===== src/rtl/l4_parse_sequencer.sv =====
// L2/L3 header snooper that steers tcp_udp_parser layer selects and counts packet classes.
// Build option: define L4_PARSE_SEQ_QINQ_EN to accept 0x88A8/0x8100 double-tagged frames.
module l4_parse_sequencer #(
  parameter int cnt_w  = 32,
  parameter int wcnt_w = 4
) (
  input  logic              clk_i,
  input  logic              rst_n_i,
  input  logic              parse_en_i,
  input  logic              cnt_clr_i,
  input  logic [63:0]       pkt_data_i,
  input  logic [2:0]        pkt_mod_i,
  input  logic              pkt_sop_i,
  input  logic              pkt_eop_i,
  input  logic              pkt_en_i,
  output logic              tcp_en_o,
  output logic              tcp_udp_ipv4_en_o,
  output logic              tcp_udp_ipv6_en_o,
  output logic              ip_6b_n2b_start_o,
  output logic [cnt_w-1:0]  tcp_cnt_o,
  output logic [cnt_w-1:0]  udp_cnt_o,
  output logic [cnt_w-1:0]  unparsed_cnt_o
);

`ifdef L4_PARSE_SEQ_QINQ_EN
  localparam bit QinqEn = 1'b1;
`else
  localparam bit QinqEn = 1'b0;
`endif

  typedef enum logic [2:0] {S_IDLE, S_L2, S_L3, S_L4, S_DROP} state_e;

  state_e              state_q, state_d;
  logic [wcnt_w-1:0]   wcnt_q, wcnt_d, cur_idx;
  logic [wcnt_w-1:0]   l4_word_q, l4_word_d;
  logic [1:0]          tags_q, tags_d;
  logic                ipv4_q, ipv4_d, ipv6_q, ipv6_d;
  logic                ip6b_q, ip6b_d, l3_ok_q, l3_ok_d, is_tcp_q, is_tcp_d;
  logic [cnt_w-1:0]    tcp_cnt_q, udp_cnt_q, unp_cnt_q;
  logic                tcp_inc, udp_inc, l2_exit, tag_ok, six_b, frag_ok, l4_hit, in_l4;
  logic [1:0]          unp_inc;
  logic [15:0]         et;
  logic [7:0]          hdr, f0, f1, pr, proto;
  logic [2:0]          base;
  logic [6:0]          l4_sum;
  logic                unused_mod;

  assign unused_mod = ^pkt_mod_i;

  function automatic logic [7:0] get_byte(input logic [63:0] d, input logic [2:0] n);
    return d[8*(7-int'(n)) +: 8];
  endfunction

  assign cur_idx = pkt_sop_i ? '0 : wcnt_q;

  // The L4 word itself must see its enables, so entry is decoded from the live word.
  assign l4_hit = pkt_en_i && !pkt_sop_i && (state_q == S_L3) && l3_ok_q &&
                  (wcnt_q >= l4_word_q);
  assign in_l4  = ((state_q == S_L4) && !(pkt_en_i && pkt_sop_i)) || l4_hit;

  assign tcp_en_o          = in_l4 && is_tcp_q;
  assign tcp_udp_ipv4_en_o = in_l4 && ipv4_q;
  assign tcp_udp_ipv6_en_o = in_l4 && ipv6_q;
  assign ip_6b_n2b_start_o = ip6b_q;
  assign tcp_cnt_o         = tcp_cnt_q;
  assign udp_cnt_o         = udp_cnt_q;
  assign unparsed_cnt_o    = unp_cnt_q;

  // NOTE: every variable written here gets a default first, otherwise a latch is inferred.
  always_comb begin
    state_d   = state_q;
    wcnt_d    = wcnt_q;
    l4_word_d = l4_word_q;
    tags_d    = tags_q;
    ipv4_d    = ipv4_q;
    ipv6_d    = ipv6_q;
    ip6b_d    = ip6b_q;
    l3_ok_d   = l3_ok_q;
    is_tcp_d  = is_tcp_q;
    tcp_inc   = 1'b0;
    udp_inc   = 1'b0;
    unp_inc   = 2'd0;
    l2_exit   = 1'b0;
    tag_ok    = 1'b1;
    six_b     = 1'b1;
    frag_ok   = 1'b0;
    et        = '0;
    hdr       = '0;
    base      = ip6b_q ? 3'd4 : 3'd0;
    f0        = get_byte(pkt_data_i, base);
    f1        = get_byte(pkt_data_i, base + 3'd1);
    pr        = get_byte(pkt_data_i, base + 3'd3);
    proto     = ipv6_q ? f0 : pr;
    l4_sum    = 7'd14 + {3'b000, tags_q, 2'b00} + (ipv6_q ? 7'd40 : 7'd20);

    if (pkt_en_i) begin
      wcnt_d = (cur_idx == '1) ? cur_idx : cur_idx + 1'b1;
      if (pkt_sop_i) begin
        if (state_q inside {S_L2, S_L3}) unp_inc = unp_inc + 2'd1;
        {tags_d, ipv4_d, ipv6_d, ip6b_d, l3_ok_d, is_tcp_d} = '0;
        l4_word_d = '0;
        if (parse_en_i) begin
          state_d = S_L2;
        end else begin
          state_d = S_DROP;
          unp_inc = unp_inc + 2'd1;
        end
      end else begin
        case (state_q)
          S_L2: begin
            if (cur_idx == wcnt_w'(1)) begin
              et  = {get_byte(pkt_data_i, 3'd4), get_byte(pkt_data_i, 3'd5)};
              hdr = get_byte(pkt_data_i, 3'd6);
              if (et == 16'h8100)                tags_d = 2'd1;
              else if (QinqEn && et == 16'h88A8) tags_d = 2'd2;
              else                               l2_exit = 1'b1;
            end else begin
              l2_exit = 1'b1;
              if (tags_q == 2'd2) begin
                tag_ok = {get_byte(pkt_data_i, 3'd0), get_byte(pkt_data_i, 3'd1)} == 16'h8100;
                et     = {get_byte(pkt_data_i, 3'd4), get_byte(pkt_data_i, 3'd5)};
                hdr    = get_byte(pkt_data_i, 3'd6);
              end else begin
                et     = {get_byte(pkt_data_i, 3'd0), get_byte(pkt_data_i, 3'd1)};
                hdr    = get_byte(pkt_data_i, 3'd2);
                six_b  = 1'b0;
              end
            end
            // IHL sits in the same word as the last EtherType for every tagging depth.
            if (l2_exit) begin
              ip6b_d = six_b;
              if (tag_ok && et == 16'h0800 && hdr[3:0] == 4'd5) begin
                ipv4_d  = 1'b1;
                state_d = S_L3;
              end else if (tag_ok && et == 16'h86DD) begin
                ipv6_d  = 1'b1;
                state_d = S_L3;
              end else begin
                state_d = S_DROP;
                unp_inc = unp_inc + 2'd1;
              end
            end
          end
          S_L3: begin
            if (!l3_ok_q) begin
              frag_ok = ipv6_q || ({f0[4:0], f1} == 13'd0);
              if (frag_ok && (proto == 8'd6 || proto == 8'd17)) begin
                l3_ok_d   = 1'b1;
                is_tcp_d  = (proto == 8'd6);
                l4_word_d = wcnt_w'(l4_sum[6:3]);
              end else begin
                state_d = S_DROP;
                unp_inc = unp_inc + 2'd1;
              end
            end else if (l4_hit) begin
              state_d = S_L4;
              tcp_inc = is_tcp_q;
              udp_inc = !is_tcp_q;
            end
          end
          default: ;
        endcase
      end
      if (pkt_eop_i) begin
        if (state_d inside {S_L2, S_L3}) unp_inc = unp_inc + 2'd1;
        state_d = S_IDLE;
      end
    end
  end

  // NOTE: sequential state uses non-blocking assignments so every register samples pre-edge values.
  always_ff @(posedge clk_i or negedge rst_n_i) begin
    if (!rst_n_i) begin
      state_q   <= S_IDLE;
      wcnt_q    <= '0;
      l4_word_q <= '0;
      tags_q    <= '0;
      ipv4_q    <= 1'b0;
      ipv6_q    <= 1'b0;
      ip6b_q    <= 1'b0;
      l3_ok_q   <= 1'b0;
      is_tcp_q  <= 1'b0;
      tcp_cnt_q <= '0;
      udp_cnt_q <= '0;
      unp_cnt_q <= '0;
    end else begin
      state_q   <= state_d;
      wcnt_q    <= wcnt_d;
      l4_word_q <= l4_word_d;
      tags_q    <= tags_d;
      ipv4_q    <= ipv4_d;
      ipv6_q    <= ipv6_d;
      ip6b_q    <= ip6b_d;
      l3_ok_q   <= l3_ok_d;
      is_tcp_q  <= is_tcp_d;
      if (cnt_clr_i) begin
        tcp_cnt_q <= '0;
        udp_cnt_q <= '0;
        unp_cnt_q <= '0;
      end else begin
        tcp_cnt_q <= tcp_cnt_q + cnt_w'(tcp_inc);
        udp_cnt_q <= udp_cnt_q + cnt_w'(udp_inc);
        unp_cnt_q <= unp_cnt_q + cnt_w'(unp_inc);
      end
    end
  end

endmodule


===== config.mk =====
export PLATFORM = ihp-sg13g2
export DESIGN_NAME = l4_parse_sequencer
export DESIGN_NICKNAME = d
export VERILOG_FILES = /design/src/rtl/l4_parse_sequencer.sv
export SDC_FILE = /design/constraint.sdc
export NUM_CORES = 1
export LEC_CHECK = 0
export ABC_AREA = 1
export BUFFER_PORTS_ARGS = -buffer_cell sg13g2_buf_2
export CORE_MARGIN = 20
export CORE_UTILIZATION = 30
export CTS_CLUSTER_DIAMETER = 30
export DETAILED_ROUTE_END_ITERATION = 10
export HOLD_SLACK_MARGIN = 0.1
export PLACE_DENSITY_LB_ADDON = 0.08
export SETUP_SLACK_MARGIN = 0.02
export SYNTH_ARGS = -nofsm -noshare
export SYNTH_HDL_FRONTEND = slang
export SYNTH_SLANG_ARGS = --single-unit

===== constraint.sdc =====
create_clock -name clk_i -period 11 [get_ports clk_i]
set_input_delay 1.1 -clock clk_i [delete_from_list [all_inputs] [get_ports clk_i]]
set_output_delay 1.1 -clock clk_i [all_outputs]
set_load 0.02 [all_outputs]

# Word-level counts from Yosys, hierarchy flattened
# Index checks and enable logic that the tools add are counted.
[totals]
reg_bits = 114
input_bits = 74
word_cells = 176
[op_classes]
addsub = 13
order_cmp = 1
n_eq_ne = 17
n_shift = 3
n_mux = 94
reduce_logical = 36
[ops]
columns = ["operator", "count"]
rows = [
  ["64-bit by 7-bit indexed part select with 8-bit output", 3],
  ["32-bit 2-to-1 mux", 3],
  ["16-bit 2-to-1 mux", 5],
  ["32-bit by 1-bit adder with 32-bit output", 2],
  ["16-bit == test, second input constant", 3],
  ["1-bit 2-to-1 mux", 48],
  ["4-bit 2-to-1 mux", 11],
  ["3-bit 2-to-1 mux", 11],
  ["32-bit by 2-bit adder with 32-bit output", 1],
  ["2-bit 2-to-1 mux", 12],
  ["2-bit nonzero test", 10],
  ["16-bit by 12-bit == test with 1-bit output, second input constant", 1],
  ["1-bit logical AND", 13],
  ["13-bit zero test", 1],
  ["4-bit AND reduction", 3],
  ["3-bit by 3-bit subtractor with 4-bit output, first input constant", 3],
  ["3-bit by 2-bit == test with 1-bit output, second input constant", 3],
  ["8-bit by 3-bit == test with 1-bit output, second input constant", 1],
  ["8-bit by 5-bit == test with 1-bit output, second input constant", 1],
  ["8-bit 2-to-1 mux", 1],
  ["5-bit by 6-bit adder with 7-bit output", 1],
  ["3-bit by 1-bit == test with 1-bit output, second input constant", 2],
  ["6-bit 2-to-1 mux", 1],
  ["3-bit one-hot mux with 2 select lines", 1],
  ["17 further kinds", 23],
]

# Depth between registers and ports, before layout
# Gate-level depths: netlist of the first run.
[logic_depth]
depth_word = 21
mapped_depth = 42
depth_no_buf = 42

# Worst setup path before layout of the first run
# OpenSTA, ideal clock, no wires.
[synth_timing]
path_type = "in2reg"
from = "input pkt_sop_i"
to = "register unp_cnt_q[28] (netlist: unparsed_cnt_o[28])"
t_arrival_ns = 4.169
required_time_ns = 10.881
path_slack_ns = 6.712
stages = 30
path_cell_list = "nor3_2 nand2_2 buf_4 buf_8 nand2_1 nand2_1 nor2_1 nand2_1 nor2_1 nand2_2 nand2_2 nand3_1 nand2_1 nand2_1 nand2_1 a21oi_1 nor3_2 a21oi_2 nor3_2 nand4_1 nor3_2 nand4_1 nor3_2 nand4_1 nor3_2 nand3_1 nor3_2 and2_1 nor2_1 nor2_2"
[synth_between]
elab_chain_cells = 21
elab_cells_between_ends = 52
[synth_rtl]
columns = ["element", "line_no", "text"]
rows = [
  ["from (decl)", "13", "input logic pkt_sop_i,"],
  ["4-bit 2-to-1 mux", "54", "assign cur_idx = pkt_sop_i ? '0 : wcnt_q;"],
  ["4-bit by 1-bit == test with 1-bit output", "111", "if (cur_idx == wcnt_w'(1)) begin"],
  ["16-bit 2-to-1 mux", "111", ""],
  ["16-bit 2-to-1 mux", "109", "case (state_q)"],
  ["16-bit 2-to-1 mux", "98", "if (pkt_sop_i) begin"],
  ["16-bit 2-to-1 mux", "96", "if (pkt_en_i) begin"],
  ["16-bit == test / 16-bit by 12-bit == test with 1-bit output (equally long branches)", "135, 132", ""],
  ["1-bit logical AND (on tied branches)", "135, 132", ""],
  ["(+5 left out)", "-", ""],
  ["3-bit 2-to-1 mux", "96", ""],
  ["3-bit by 1-bit == test with 1-bit output / 3-bit by 2-bit == test with 1-bit output (equally long branches)", "165", "if (state_d inside {S_L2, S_L3}) unp_inc = unp_inc + 2'd1;"],
  ["2-bit nonzero test", "165", ""],
  ["2-bit 2-to-1 mux", "165", ""],
  ["2-bit 2-to-1 mux (*)", "164", "if (pkt_eop_i) begin"],
  ["2-bit 2-to-1 mux (*)", "96", ""],
  ["32-bit by 2-bit adder with 32-bit output (*)", "203", "unp_cnt_q <= unp_cnt_q + cnt_w'(unp_inc);"],
  ["32-bit 2-to-1 mux (*)", "196", "if (cnt_clr_i) begin"],
  ["to (signal assigned)", "203", ""],
  ["to (decl)", "39", "logic [cnt_w-1:0] tcp_cnt_q, udp_cnt_q, unp_cnt_q;"],
]
# Every way passes the cells marked *; elsewhere a longest branch is shown, timed or not. The select of a mux whose other input is x is not followed.
# A chain may end at the register's enable or synchronous reset.

# Final worst setup path of the first run
[layout_timing]
from = "input pkt_sop_i"
to = "register unp_cnt_q[29] (netlist: unparsed_cnt_o[29])"
# The elaborated chain is that of the path after synthesis.

==> results of run 1 <==
[cells by family after synthesis]
group,count (synthesis),share of synthesized area
and+or+nand+nor,512,0.391
buffers and inverters,115,0.0675
DFF,112,0.495
AOI/OAI and AO/OA,54,0.0467
[registers in the layout, summed over array words and instances (netlist names)]
name / cells
tcp_cnt_o: 32
udp_cnt_o: 32
unparsed_cnt_o: 32
wcnt_q: 4
l4_word_q: 3
state_q: 3
ip_6b_n2b_start_o: 1
ipv4_q: 1
ipv6_q: 1
is_tcp_q: 1
l3_ok_q: 1
tags_q: 1
[layer usage]
metal,vias to the layer above,track usage,share of wire
Metal1,3045,-,-
Metal2,2411,0.152,0.54
Metal3,17,0.104,0.46
Metal4,0,0,0.0041
Metal5,-,0,0
[path summary, 6_finish.rpt]
check / start / end / cells past startpoint / slack, ns
setup / recovery: pkt_sop_i / unparsed_cnt_o[29] / 28 / 6.15
hold / removal: tags_q[0] / l4_word_q[0] / 2 / 0.29
setup reg to reg: wcnt_q[0] / unparsed_cnt_o[29] / 28 / 6.81
hold reg to reg: tags_q[0] / l4_word_q[0] / 2 / 0.29
max in group asynchronous: rst_n_i / unparsed_cnt_o[16] / 5 / 8.96
min in group asynchronous: rst_n_i / udp_cnt_o[30] / 1 / 1.02
[Yosys cell counts, drive strengths merged]
library cell,n
nand2,166
nand4,8
inv,94
nor2b,34
nor4,2
or2,1
nand3,43
buf,20
a21oi,24
o21ai,26
dfrbpq,112
a22oi,2
and3,2
nand3b,3
a21o,2
and2,5
nor3,106
nor2,128
nand2b,14
dlygate4sd2,1
[layout make-up]
cell class / count / area, um^2 / share of cell area
inverters: 94 / 523 / 0.0390
multi-input cells: 566 / 4840 / 0.361
flip-flops and latches: 112 / 5490 / 0.409
repair buffers: 208 / 1800 / 0.135
clock buffers: 17 / 749 / 0.0559
[through the flow]
step | hold slack [ns] | total power [mW] | instance area [um^2] | cells | worst slack [ns]
6_report | 0.287 | 0.960 | 13400 | 997 | 6.15
5_1_grt | 0.302 | 0.997 | 13400 | 997 | 5.61
4_1_cts | 0.282 | 0.973 | 13400 | 997 | 6.12
3_5_place_dp | 0.284 | 0.630 | 12700 | 980 | 5.78
3_3_place_gp | 0.285 | 0.630 | 12700 | 980 | 5.83
2_1_floorplan | 0.267 | 0.603 | 11100 | 793 | 6.71
[power groups by stage]
stage / combinational (mW) / sequential, mW / clock (mW)
after detailed placement: 0.0650 / 0.565 / 0
after CTS: 0.0653 / 0.559 / 0.349
after global routing: 0.0735 / 0.559 / 0.364
final: 0.0643 / 0.559 / 0.337
after floorplan: 0.0389 / 0.564 / 0
after global placement: 0.0654 / 0.565 / 0
[tightest hold or removal path: stages, from the launching register on]
cell,delay (ns)
dfrbpq_1,0.18
nand2_1,0.04
o21ai_1,0.04
==> impl_metrics.xml, run 1 <==
<?xml version="1.0" encoding="UTF-8"?>
<metrics>
  <group name="status">
    <metric name="run_status" unit="">finished, violations left</metric>
    <metric name="violated_checks" unit="">fanout limit</metric>
  </group>
  <group name="floorplan">
    <metric name="die_h" unit="um">232</metric>
    <metric name="placeableCoreArea" unit="um^2">36200</metric>
    <metric name="die-width" unit="um">232</metric>
    <metric name="fp.dieArea" unit="um^2">53900</metric>
    <metric name="start_util" unit="">0.306</metric>
    <metric name="placementRows" unit="">50</metric>
    <metric name="i_o_pin_total" unit="">174</metric>
    <metric name="n_tap_cell" unit="">0</metric>
  </group>
  <group name="yosys">
    <metric name="ys_ff_latch" unit="">112</metric>
    <metric name="synthesis.area" unit="um^2">11100</metric>
    <metric name="netlist.top_cell.by_area" unit="">dfrbpq_1</metric>
    <metric name="number_of_warnings_reported_in_the_yosys_synthesis_log" unit="">1</metric>
    <metric name="synthesis.area_per_instance" unit="um^2">14.0</metric>
    <metric name="yosysUniqueCellTypes" unit="">29</metric>
    <metric name="gate_count_post_synth" unit="">793</metric>
    <metric name="syn-num-nets" unit="">867</metric>
    <metric name="synth_top_area_frac" unit="">0.495</metric>
    <metric name="netlist_top_cells_area" unit="">dfrbpq_1, nand2_1, nor2_1</metric>
    <metric name="seq_area_frac_synth" unit="">0.495</metric>
  </group>
  <group name="critical_path">
    <metric name="critical-path-top-cell-by-count" unit="">nor3_2</metric>
    <metric name="arrival" unit="ns">5.02</metric>
    <metric name="worst_setup_path_end_kind" unit="">flip-flop</metric>
    <metric name="critical_path_class" unit="">primary input to flip-flop</metric>
    <metric name="cp_slowest_stage_delay" unit="ns">0.26</metric>
    <metric name="crit_path_max_fanout" unit="">8</metric>
    <metric name="slowest_stage" unit="">nor3_2</metric>
    <metric name="cp_num_buf_inv" unit="">3</metric>
    <metric name="critical_path.top_delay_family" unit="">simple AND/OR/NAND/NOR gates</metric>
    <metric name="worst_ep_required_time" unit="ns">11.17</metric>
    <metric name="worstSetupStartpointType" unit="">primary input</metric>
  </group>
  <group name="flow_run">
    <metric name="timing.max_cap.violations" unit="">0</metric>
  </group>
  <group name="grt">
    <metric name="antenna_violations_before_repair" unit="">0</metric>
    <metric name="via_count_of_the_first_global_routing_pass" unit="">5917</metric>
    <metric name="overflow" unit="">0</metric>
    <metric name="maximum_number_of_pins_on_one_net_before_global_route_repair" unit="">17</metric>
    <metric name="track_usage" unit="">0.0628</metric>
    <metric name="first_pass_grt_wire_length" unit="um">39400</metric>
  </group>
  <group name="timing">
    <metric name="timing.fmax" unit="MHz">206</metric>
    <metric name="layout_min_cycle_time" unit="ns">4.85</metric>
    <metric name="slew-limit-headroom" unit="">0.868</metric>
    <metric name="drv_fanout" unit="">1</metric>
    <metric name="timing.setup.tns" unit="ns">0</metric>
    <metric name="worstMarginPinSlew" unit="ns">0.330</metric>
    <metric name="period_utilization" unit="">0.441</metric>
    <metric name="rsz_0062_raised_after_global_routing" unit="">no</metric>
    <metric name="finalSetupViolations" unit="">0</metric>
    <metric name="final_hold_fails" unit="">0</metric>
    <metric name="final.setup_skew" unit="ns">0.00651</metric>
    <metric name="slew_violations" unit="">0</metric>
  </group>
  <group name="finish">
    <metric name="n_fill_cell" unit="">2423</metric>
    <metric name="mostFrequentLayoutCells" unit="">buf_2, nand2_1, nor2_1, dfrbpq_1, nor3_1</metric>
    <metric name="drive_above_1_share" unit="">0.229</metric>
    <metric name="syn2layout_area_growth" unit="%">21.0</metric>
    <metric name="antenna_cells_inserted" unit="">0</metric>
    <metric name="layout.cells.most_common" unit="">buf_2</metric>
    <metric name="final_core_util" unit="">0.370</metric>
    <metric name="finish.net_count" unit="">1073</metric>
  </group>
  <group name="detailed_routing">
    <metric name="metal4WireLength" unit="um">102</metric>
    <metric name="totalWireLength" unit="um">25000</metric>
    <metric name="first_pass_iters" unit="">4</metric>
    <metric name="wl_per_cell" unit="um">25.0</metric>
    <metric name="routed-via-count" unit="">5473</metric>
    <metric name="drt.antenna.violating_nets" unit="">0</metric>
    <metric name="wl_on_metal2" unit="um">13400</metric>
    <metric name="drt_first_iter_violations" unit="">230</metric>
    <metric name="detailed_routed_wire_length_on_metal3" unit="um">11400</metric>
    <metric name="post_drt_via_cell_ratio" unit="">5.49</metric>
    <metric name="drc_errors" unit="">0</metric>
  </group>
  <group name="clocking">
    <metric name="cts_tree" unit="">built</metric>
    <metric name="cts.clk_slew.worst_paths" unit="ns">0.03</metric>
    <metric name="total_of_hold_buffers_inserted_after_clock_tree_synthesis" unit="">0</metric>
    <metric name="h_tree_depth_reported_by_cts" unit="">4</metric>
    <metric name="ctsLongestPathBuffers" unit="">2</metric>
    <metric name="clkSinkCount" unit="">112</metric>
    <metric name="cts_resized" unit="">0</metric>
    <metric name="cts_buffers" unit="">17</metric>
    <metric name="root_buffer_master" unit="">buf_8</metric>
    <metric name="postCtsSetupRepairBufs" unit="">0</metric>
    <metric name="worst_skew_pair.late_latency" unit="ns">0.30</metric>
  </group>
  <group name="min_path">
    <metric name="hold_class" unit="">flip-flop to flip-flop</metric>
  </group>
  <group name="power">
    <metric name="internal_power" unit="mW">0.797</metric>
    <metric name="clock_power_share" unit="">0.351</metric>
    <metric name="power.switching_fraction" unit="">0.168</metric>
    <metric name="ir_worst_vdd" unit="V">0.00319</metric>
    <metric name="seqPwrFrac" unit="">0.582</metric>
    <metric name="combPwrFrac" unit="">0.067</metric>
    <metric name="leakage" unit="nW">1470</metric>
    <metric name="switchingPower" unit="mW">0.162</metric>
    <metric name="cellPowerDensity" unit="nW/um^2">71.6</metric>
  </group>
  <group name="place">
    <metric name="gp_congestion" unit="">0.539</metric>
    <metric name="count_of_port_buffers_added_during_placement" unit="">162</metric>
    <metric name="post-dp-hpwl" unit="um">20300</metric>
  </group>
</metrics>
(Power assumes the default switching activity.)
==> run 2: changes to the inputs <==
==> constraint.sdc (replaced) <==
create_clock -name clk_i -period 4.77 [get_ports clk_i]
set_input_delay 0.477 -clock clk_i [delete_from_list [all_inputs] [get_ports clk_i]]
set_output_delay 0.477 -clock clk_i [all_outputs]
set_load 0.02 [all_outputs]
==> run 2 against run 1 <==
  * Sequential cell count did not move
  * Clock-buffer cell count did not move
  * The flow still finishes with violations (fanout limit)
  * Highest routed layer unchanged
  * Final cell count rose by 0.20%
==> impl_metrics.xml, run 2 (synthesis results as in run 1) <==
<?xml version="1.0" encoding="UTF-8"?>
<metrics>
  <group name="detailed_routing">
    <metric name="post_drt_via_cell_ratio" unit="">5.50</metric>
    <metric name="detailed_routed_wire_length_on_metal3" unit="um">11300</metric>
    <metric name="drc_errors" unit="">0</metric>
    <metric name="routed-via-count" unit="">5497</metric>
    <metric name="metal4WireLength" unit="um">134</metric>
    <metric name="wl_per_cell" unit="um">24.6</metric>
    <metric name="drt.antenna.violating_nets" unit="">0</metric>
    <metric name="first_pass_iters" unit="">4</metric>
    <metric name="drt_first_iter_violations" unit="">249</metric>
    <metric name="totalWireLength" unit="um">24600</metric>
    <metric name="wl_on_metal2" unit="um">13200</metric>
  </group>
  <group name="finish">
    <metric name="mostFrequentLayoutCells" unit="">buf_2, nand2_1, nor2_1, dfrbpq_1, nor3_1</metric>
    <metric name="layout.cell_area.non_filler" unit="um^2">13400</metric>
    <metric name="layout.cells.most_common" unit="">buf_2</metric>
    <metric name="finish.net_count" unit="">1075</metric>
    <metric name="drive_above_1_share" unit="">0.231</metric>
    <metric name="syn2layout_area_growth" unit="%">21.3</metric>
    <metric name="filler_free_cell_count_of_the_finished_design" unit="">999</metric>
    <metric name="antenna_cells_inserted" unit="">0</metric>
    <metric name="final_core_util" unit="">0.371</metric>
  </group>
  <group name="power">
    <metric name="ir_worst_vdd" unit="V">0.00164</metric>
    <metric name="cellPowerDensity" unit="nW/um^2">164</metric>
    <metric name="leakage" unit="nW">1460</metric>
  </group>
  <group name="floorplan">
    <metric name="start_util" unit="">0.306</metric>
    <metric name="i_o_pin_total" unit="">174</metric>
    <metric name="die-width" unit="um">232</metric>
    <metric name="die_h" unit="um">232</metric>
    <metric name="fp.dieArea" unit="um^2">53900</metric>
    <metric name="n_tap_cell" unit="">0</metric>
    <metric name="placementRows" unit="">50</metric>
    <metric name="placeableCoreArea" unit="um^2">36200</metric>
  </group>
  <group name="clocking">
    <metric name="clkSinkCount" unit="">112</metric>
    <metric name="root_buffer_master" unit="">buf_8</metric>
    <metric name="cts_buffers" unit="">17</metric>
    <metric name="cts_tree" unit="">built</metric>
    <metric name="cts.clk_slew.worst_paths" unit="ns">0.03</metric>
    <metric name="worst_skew_pair.late_latency" unit="ns">0.31</metric>
    <metric name="h_tree_depth_reported_by_cts" unit="">4</metric>
    <metric name="ctsLongestPathBuffers" unit="">2</metric>
  </group>
  <group name="timing">
    <metric name="timing.fmax" unit="MHz">242</metric>
    <metric name="final.setup_skew" unit="ns">0.00990</metric>
    <metric name="drv_fanout" unit="">1</metric>
    <metric name="slew-limit-headroom" unit="">0.895</metric>
    <metric name="slew_violations" unit="">0</metric>
    <metric name="final_hold_fails" unit="">0</metric>
    <metric name="worstMarginPinSlew" unit="ns">0.263</metric>
    <metric name="timing.setup.tns" unit="ns">0</metric>
    <metric name="period_utilization" unit="">0.868</metric>
    <metric name="layout_min_cycle_time" unit="ns">4.14</metric>
    <metric name="rsz_0062_raised_after_global_routing" unit="">no</metric>
    <metric name="finalSetupViolations" unit="">0</metric>
  </group>
  <group name="critical_path">
    <metric name="arrival" unit="ns">4.32</metric>
    <metric name="cp_num_buf_inv" unit="">4</metric>
    <metric name="cp_slowest_stage_delay" unit="ns">0.24</metric>
    <metric name="worst_ep_required_time" unit="ns">4.95</metric>
    <metric name="critical-path-top-cell-by-count" unit="">nor3_2</metric>
    <metric name="worstSetupStartpointType" unit="">primary input</metric>
    <metric name="critical_path_class" unit="">primary input to flip-flop</metric>
    <metric name="crit_path_max_fanout" unit="">8</metric>
    <metric name="worst_setup_path_end_kind" unit="">flip-flop</metric>
    <metric name="critical_path.top_delay_family" unit="">simple AND/OR/NAND/NOR gates</metric>
    <metric name="slowest_stage" unit="">nand4_1</metric>
  </group>
  <group name="grt">
    <metric name="antenna_violations_before_repair" unit="">0</metric>
    <metric name="maximum_number_of_pins_on_one_net_before_global_route_repair" unit="">17</metric>
    <metric name="track_usage" unit="">0.0633</metric>
    <metric name="overflow" unit="">0</metric>
    <metric name="via_count_of_the_first_global_routing_pass" unit="">5952</metric>
    <metric name="first_pass_grt_wire_length" unit="um">39800</metric>
  </group>
  <group name="place">
    <metric name="gp_congestion" unit="">0.535</metric>
    <metric name="post_dp_cell_area" unit="um^2">12700</metric>
    <metric name="post-dp-hpwl" unit="um">20300</metric>
    <metric name="placed_cells_incl_taps" unit="">982</metric>
    <metric name="count_of_port_buffers_added_during_placement" unit="">162</metric>
  </group>
  <group name="flow_run">
    <metric name="timing.max_cap.violations" unit="">0</metric>
  </group>
  <group name="min_path">
    <metric name="hold_class" unit="">flip-flop to flip-flop</metric>
  </group>
  <group name="status">
    <metric name="run_status" unit="">finished, violations left</metric>
    <metric name="violated_checks" unit="">fanout limit</metric>
  </group>
</metrics>
-- run 2: metrics by stage --
stage          worst slack, ns  hold slack, ns  total power, mW
6_report                 0.631           0.290             2.21
5_1_grt                 0.0467           0.282             2.29
4_1_cts                  0.603           0.293             2.23
3_5_place_dp             0.271           0.280             1.45
3_3_place_gp             0.305           0.280             1.45
2_1_floorplan             1.10           0.267             1.39
-- run 2: final timing paths --
check                              start                 end  slack (ns)  cells past startpoint
min reg2reg                tcp_cnt_o[31]       tcp_cnt_o[31]        0.29                      1
max in group asynchronous        rst_n_i   ip_6b_n2b_start_o        3.20                      6
max                            pkt_sop_i  unparsed_cnt_o[30]        0.63                     29
min                        tcp_cnt_o[31]       tcp_cnt_o[31]        0.29                      1
max reg2reg                    wcnt_q[0]  unparsed_cnt_o[30]        0.67                     28
min in group asynchronous        rst_n_i       tcp_cnt_o[18]        0.36                      1
-- run 2: timing repair --
action / in CTS / in global routing
gates resized for setup: 0 / 2
setup buffers: 0 / 0
endpoints found under the setup margin: 0 / 2
hold buffers: 0 / 0
-- run 2: final cells by class --
type | instances | area [um^2]
Multi-Input combinational cell | 566 | 4860
Fill cell | 2423 | 22800
Clock buffer | 17 | 749
Sequential cell | 112 | 5490
Timing Repair Buffer | 210 | 1820
Inverter | 94 | 523
-- run 2: routing by layer --
layer | GRT usage | share of wire | vias up
Metal5 | 0 | 0 | -
Metal4 | 0 | 0.0054 | 0
Metal3 | 0.105 | 0.46 | 25
Metal2 | 0.153 | 0.54 | 2427
Metal1 | - | - | 3045
-- run 2: report_power, final --
group	internal [mW]	total, mW	switching (mW)
Sequential	1.28	1.29	0.00734
Clock	0.502	0.769	0.265
Combinational	0.0537	0.148	0.0937
==> run 3: changes to the inputs <==
--- a/config.mk
+++ b/config.mk
@@ -9,6 +9,7 @@
 export BUFFER_PORTS_ARGS = -buffer_cell sg13g2_buf_2
 export CORE_MARGIN = 20
 export CORE_UTILIZATION = 30
+export CTS_BUF_LIST = sg13g2_buf_16
 export CTS_CLUSTER_DIAMETER = 30
 export DETAILED_ROUTE_END_ITERATION = 10
 export HOLD_SLACK_MARGIN = 0.1
==> run 3 against run 2 <==
  * Worst setup slack got worse by 0.089 ns
  * Sequential cell count is the same
  * The run still ends with fanout limit unresolved
  * Critical path depth unchanged
  * Clock skew increased by 0.0012 ns
  * Wire length is essentially flat
  * Global-route usage about the same
  * Core utilization up 0.060 points
  * Power grew 0.60%
  * Register-to-register slack is essentially flat
  * Combinational power hardly changed
  * Non-clock buffer count unchanged
  * Sequential power about the same
==> impl_metrics.xml, run 3 (synthesis results as in run 1) <==
<?xml version="1.0" encoding="UTF-8"?>
<metrics>
  <group name="finish">
    <metric name="layout.cells.most_common" unit="">buf_2</metric>
    <metric name="mostFrequentLayoutCells" unit="">buf_2, nand2_1, nor2_1, dfrbpq_1, nor3_1</metric>
    <metric name="syn2layout_area_growth" unit="%">21.5</metric>
    <metric name="drive_above_1_share" unit="">0.231</metric>
    <metric name="filler_free_cell_count_of_the_finished_design" unit="">999</metric>
    <metric name="antenna_cells_inserted" unit="">0</metric>
    <metric name="finish.net_count" unit="">1075</metric>
    <metric name="ff_latch_area" unit="um^2">5490</metric>
    <metric name="n_fill_cell" unit="">2422</metric>
    <metric name="multi_input_comb_area" unit="um^2">4860</metric>
  </group>
  <group name="timing">
    <metric name="period_utilization" unit="">0.886</metric>
    <metric name="drv_fanout" unit="">1</metric>
    <metric name="slew_violations" unit="">0</metric>
    <metric name="slew-limit-headroom" unit="">0.898</metric>
    <metric name="timing.fmax" unit="MHz">236</metric>
    <metric name="worstMarginPinSlew" unit="ns">0.256</metric>
    <metric name="timing.setup.tns" unit="ns">0</metric>
    <metric name="final.setup.worst_slack" unit="ns">0.541</metric>
    <metric name="finalSetupViolations" unit="">0</metric>
    <metric name="final_hold_fails" unit="">0</metric>
    <metric name="final.setup_skew" unit="ns">0.0111</metric>
    <metric name="layout_min_cycle_time" unit="ns">4.23</metric>
    <metric name="rsz_0062_raised_after_global_routing" unit="">no</metric>
  </group>
  <group name="detailed_routing">
    <metric name="metal4WireLength" unit="um">128</metric>
    <metric name="totalWireLength" unit="um">24600</metric>
    <metric name="first_pass_iters" unit="">4</metric>
    <metric name="drt_first_iter_violations" unit="">223</metric>
    <metric name="highest-signal-layer" unit="">Metal4</metric>
    <metric name="detailed_routed_wire_length_on_metal3" unit="um">11300</metric>
    <metric name="wl_on_metal2" unit="um">13200</metric>
    <metric name="drc_errors" unit="">0</metric>
    <metric name="post_drt_via_cell_ratio" unit="">5.51</metric>
    <metric name="drt.antenna.violating_nets" unit="">0</metric>
    <metric name="wl_per_cell" unit="um">24.6</metric>
    <metric name="routed-via-count" unit="">5508</metric>
  </group>
  <group name="critical_path">
    <metric name="r2r_slack" unit="ns">0.66</metric>
    <metric name="slowest_stage" unit="">nand4_1</metric>
    <metric name="regToRegEndpoint" unit="">unparsed_cnt_o[30]</metric>
    <metric name="arrival" unit="ns">4.32</metric>
    <metric name="critical_path.reg2reg.startpoint" unit="">wcnt_q[0]</metric>
    <metric name="worst_ep_required_time" unit="ns">4.87</metric>
    <metric name="critical_path_class" unit="">primary input to flip-flop</metric>
    <metric name="critical-path-top-cell-by-count" unit="">nor3_2</metric>
    <metric name="worst_setup_path_end_kind" unit="">flip-flop</metric>
    <metric name="crit_path_max_fanout" unit="">8</metric>
    <metric name="worstSetupStartpointType" unit="">primary input</metric>
    <metric name="reg2regPathDepth" unit="">28</metric>
    <metric name="critical_path.startpoint" unit="">pkt_sop_i</metric>
    <metric name="cp_slowest_stage_delay" unit="ns">0.24</metric>
  </group>
  <group name="place">
    <metric name="post-dp-hpwl" unit="um">20300</metric>
    <metric name="detailedPlace.worstSlack" unit="ns">0.271</metric>
    <metric name="placed_cells_incl_taps" unit="">982</metric>
    <metric name="gp_congestion" unit="">0.535</metric>
    <metric name="count_of_port_buffers_added_during_placement" unit="">162</metric>
  </group>
  <group name="clocking">
    <metric name="cts.clk_slew.worst_paths" unit="ns">0.03</metric>
    <metric name="clkSinkCount" unit="">112</metric>
    <metric name="cts_tree" unit="">built</metric>
    <metric name="h_tree_depth_reported_by_cts" unit="">4</metric>
    <metric name="postCtsSetupRepairBufs" unit="">0</metric>
    <metric name="total_of_hold_buffers_inserted_after_clock_tree_synthesis" unit="">0</metric>
    <metric name="ctsLongestPathBuffers" unit="">2</metric>
    <metric name="root_buffer_master" unit="">buf_16</metric>
    <metric name="cts_buffers" unit="">17</metric>
    <metric name="cts_resized" unit="">0</metric>
    <metric name="worst_skew_pair.late_latency" unit="ns">0.23</metric>
  </group>
  <group name="floorplan">
    <metric name="i_o_pin_total" unit="">174</metric>
    <metric name="die_h" unit="um">232</metric>
    <metric name="placeableCoreArea" unit="um^2">36200</metric>
    <metric name="fp.dieArea" unit="um^2">53900</metric>
    <metric name="start_util" unit="">0.306</metric>
    <metric name="n_tap_cell" unit="">0</metric>
    <metric name="die-width" unit="um">232</metric>
    <metric name="placementRows" unit="">50</metric>
  </group>
  <group name="power">
    <metric name="ir_worst_vdd" unit="V">0.00354</metric>
    <metric name="cellPowerDensity" unit="nW/um^2">165</metric>
    <metric name="power.total" unit="mW">2.22</metric>
    <metric name="leakage" unit="nW">1460</metric>
  </group>
  <group name="min_path">
    <metric name="holdPathStages" unit="">1</metric>
    <metric name="hp-start" unit="">tcp_cnt_o[31]</metric>
    <metric name="min_to" unit="">tcp_cnt_o[31]</metric>
    <metric name="hold_class" unit="">flip-flop to flip-flop</metric>
  </group>
  <group name="flow_run">
    <metric name="timing.max_cap.violations" unit="">0</metric>
  </group>
  <group name="status">
    <metric name="run_status" unit="">finished, violations left</metric>
    <metric name="violated_checks" unit="">fanout limit</metric>
  </group>
  <group name="grt">
    <metric name="overflow" unit="">0</metric>
    <metric name="antenna_violations_before_repair" unit="">0</metric>
    <metric name="via_count_of_the_first_global_routing_pass" unit="">5953</metric>
    <metric name="maximum_number_of_pins_on_one_net_before_global_route_repair" unit="">17</metric>
    <metric name="first_pass_grt_wire_length" unit="um">39800</metric>
    <metric name="track_usage" unit="">0.0632</metric>
  </group>
</metrics>
run 3: area by class of cell:
type | count | area share
clock buffer | 17 | 0.0573
timing repair buffer | 210 | 0.135
multi-input combinational | 566 | 0.361
sequential | 112 | 0.408
inverter | 94 | 0.0388
run 3: stage by stage:
stage                      util  hold WS [ns]  instance area, um^2
after detailed placement  0.350         0.280                12700
after CTS                 0.371         0.292                13400
after global placement    0.350         0.280                12700
after global routing      0.372         0.321                13500
after floorplan               -         0.267                11100
final                     0.372         0.289                13500
run 3: routing by layer:
layer	track usage	up-vias
Metal1	-	3046
Metal2	0.153	2439
Metal3	0.105	23
Metal4	0	0
Metal5	0	-
run 3: worst max-delay path by stage:
stage	to	slack (ns)	cells after the start
floorplan	unparsed_cnt_o[28]	1.10	30
global placement	unparsed_cnt_o[28]	0.30	30
detailed placement	unparsed_cnt_o[28]	0.27	30
CTS	unparsed_cnt_o[30]	0.52	29
global route	unparsed_cnt_o[29]	0.03	29
finish	unparsed_cnt_o[30]	0.54	29
run 3: power breakdown:
group | internal, mW | total [mW] | switching [mW]
sequential | 1.28 | 1.29 | 0.00737
clock | 0.514 | 0.781 | 0.265
combinational | 0.0537 | 0.148 | 0.0937
total | 1.85 | 2.22 | 0.366
run 3: worst max-delay path: cells and delay by family:
family	cells	cell delay (ns)
compound gates	4	0.43
simple gates	21	2.90
buf+inv	4	0.53
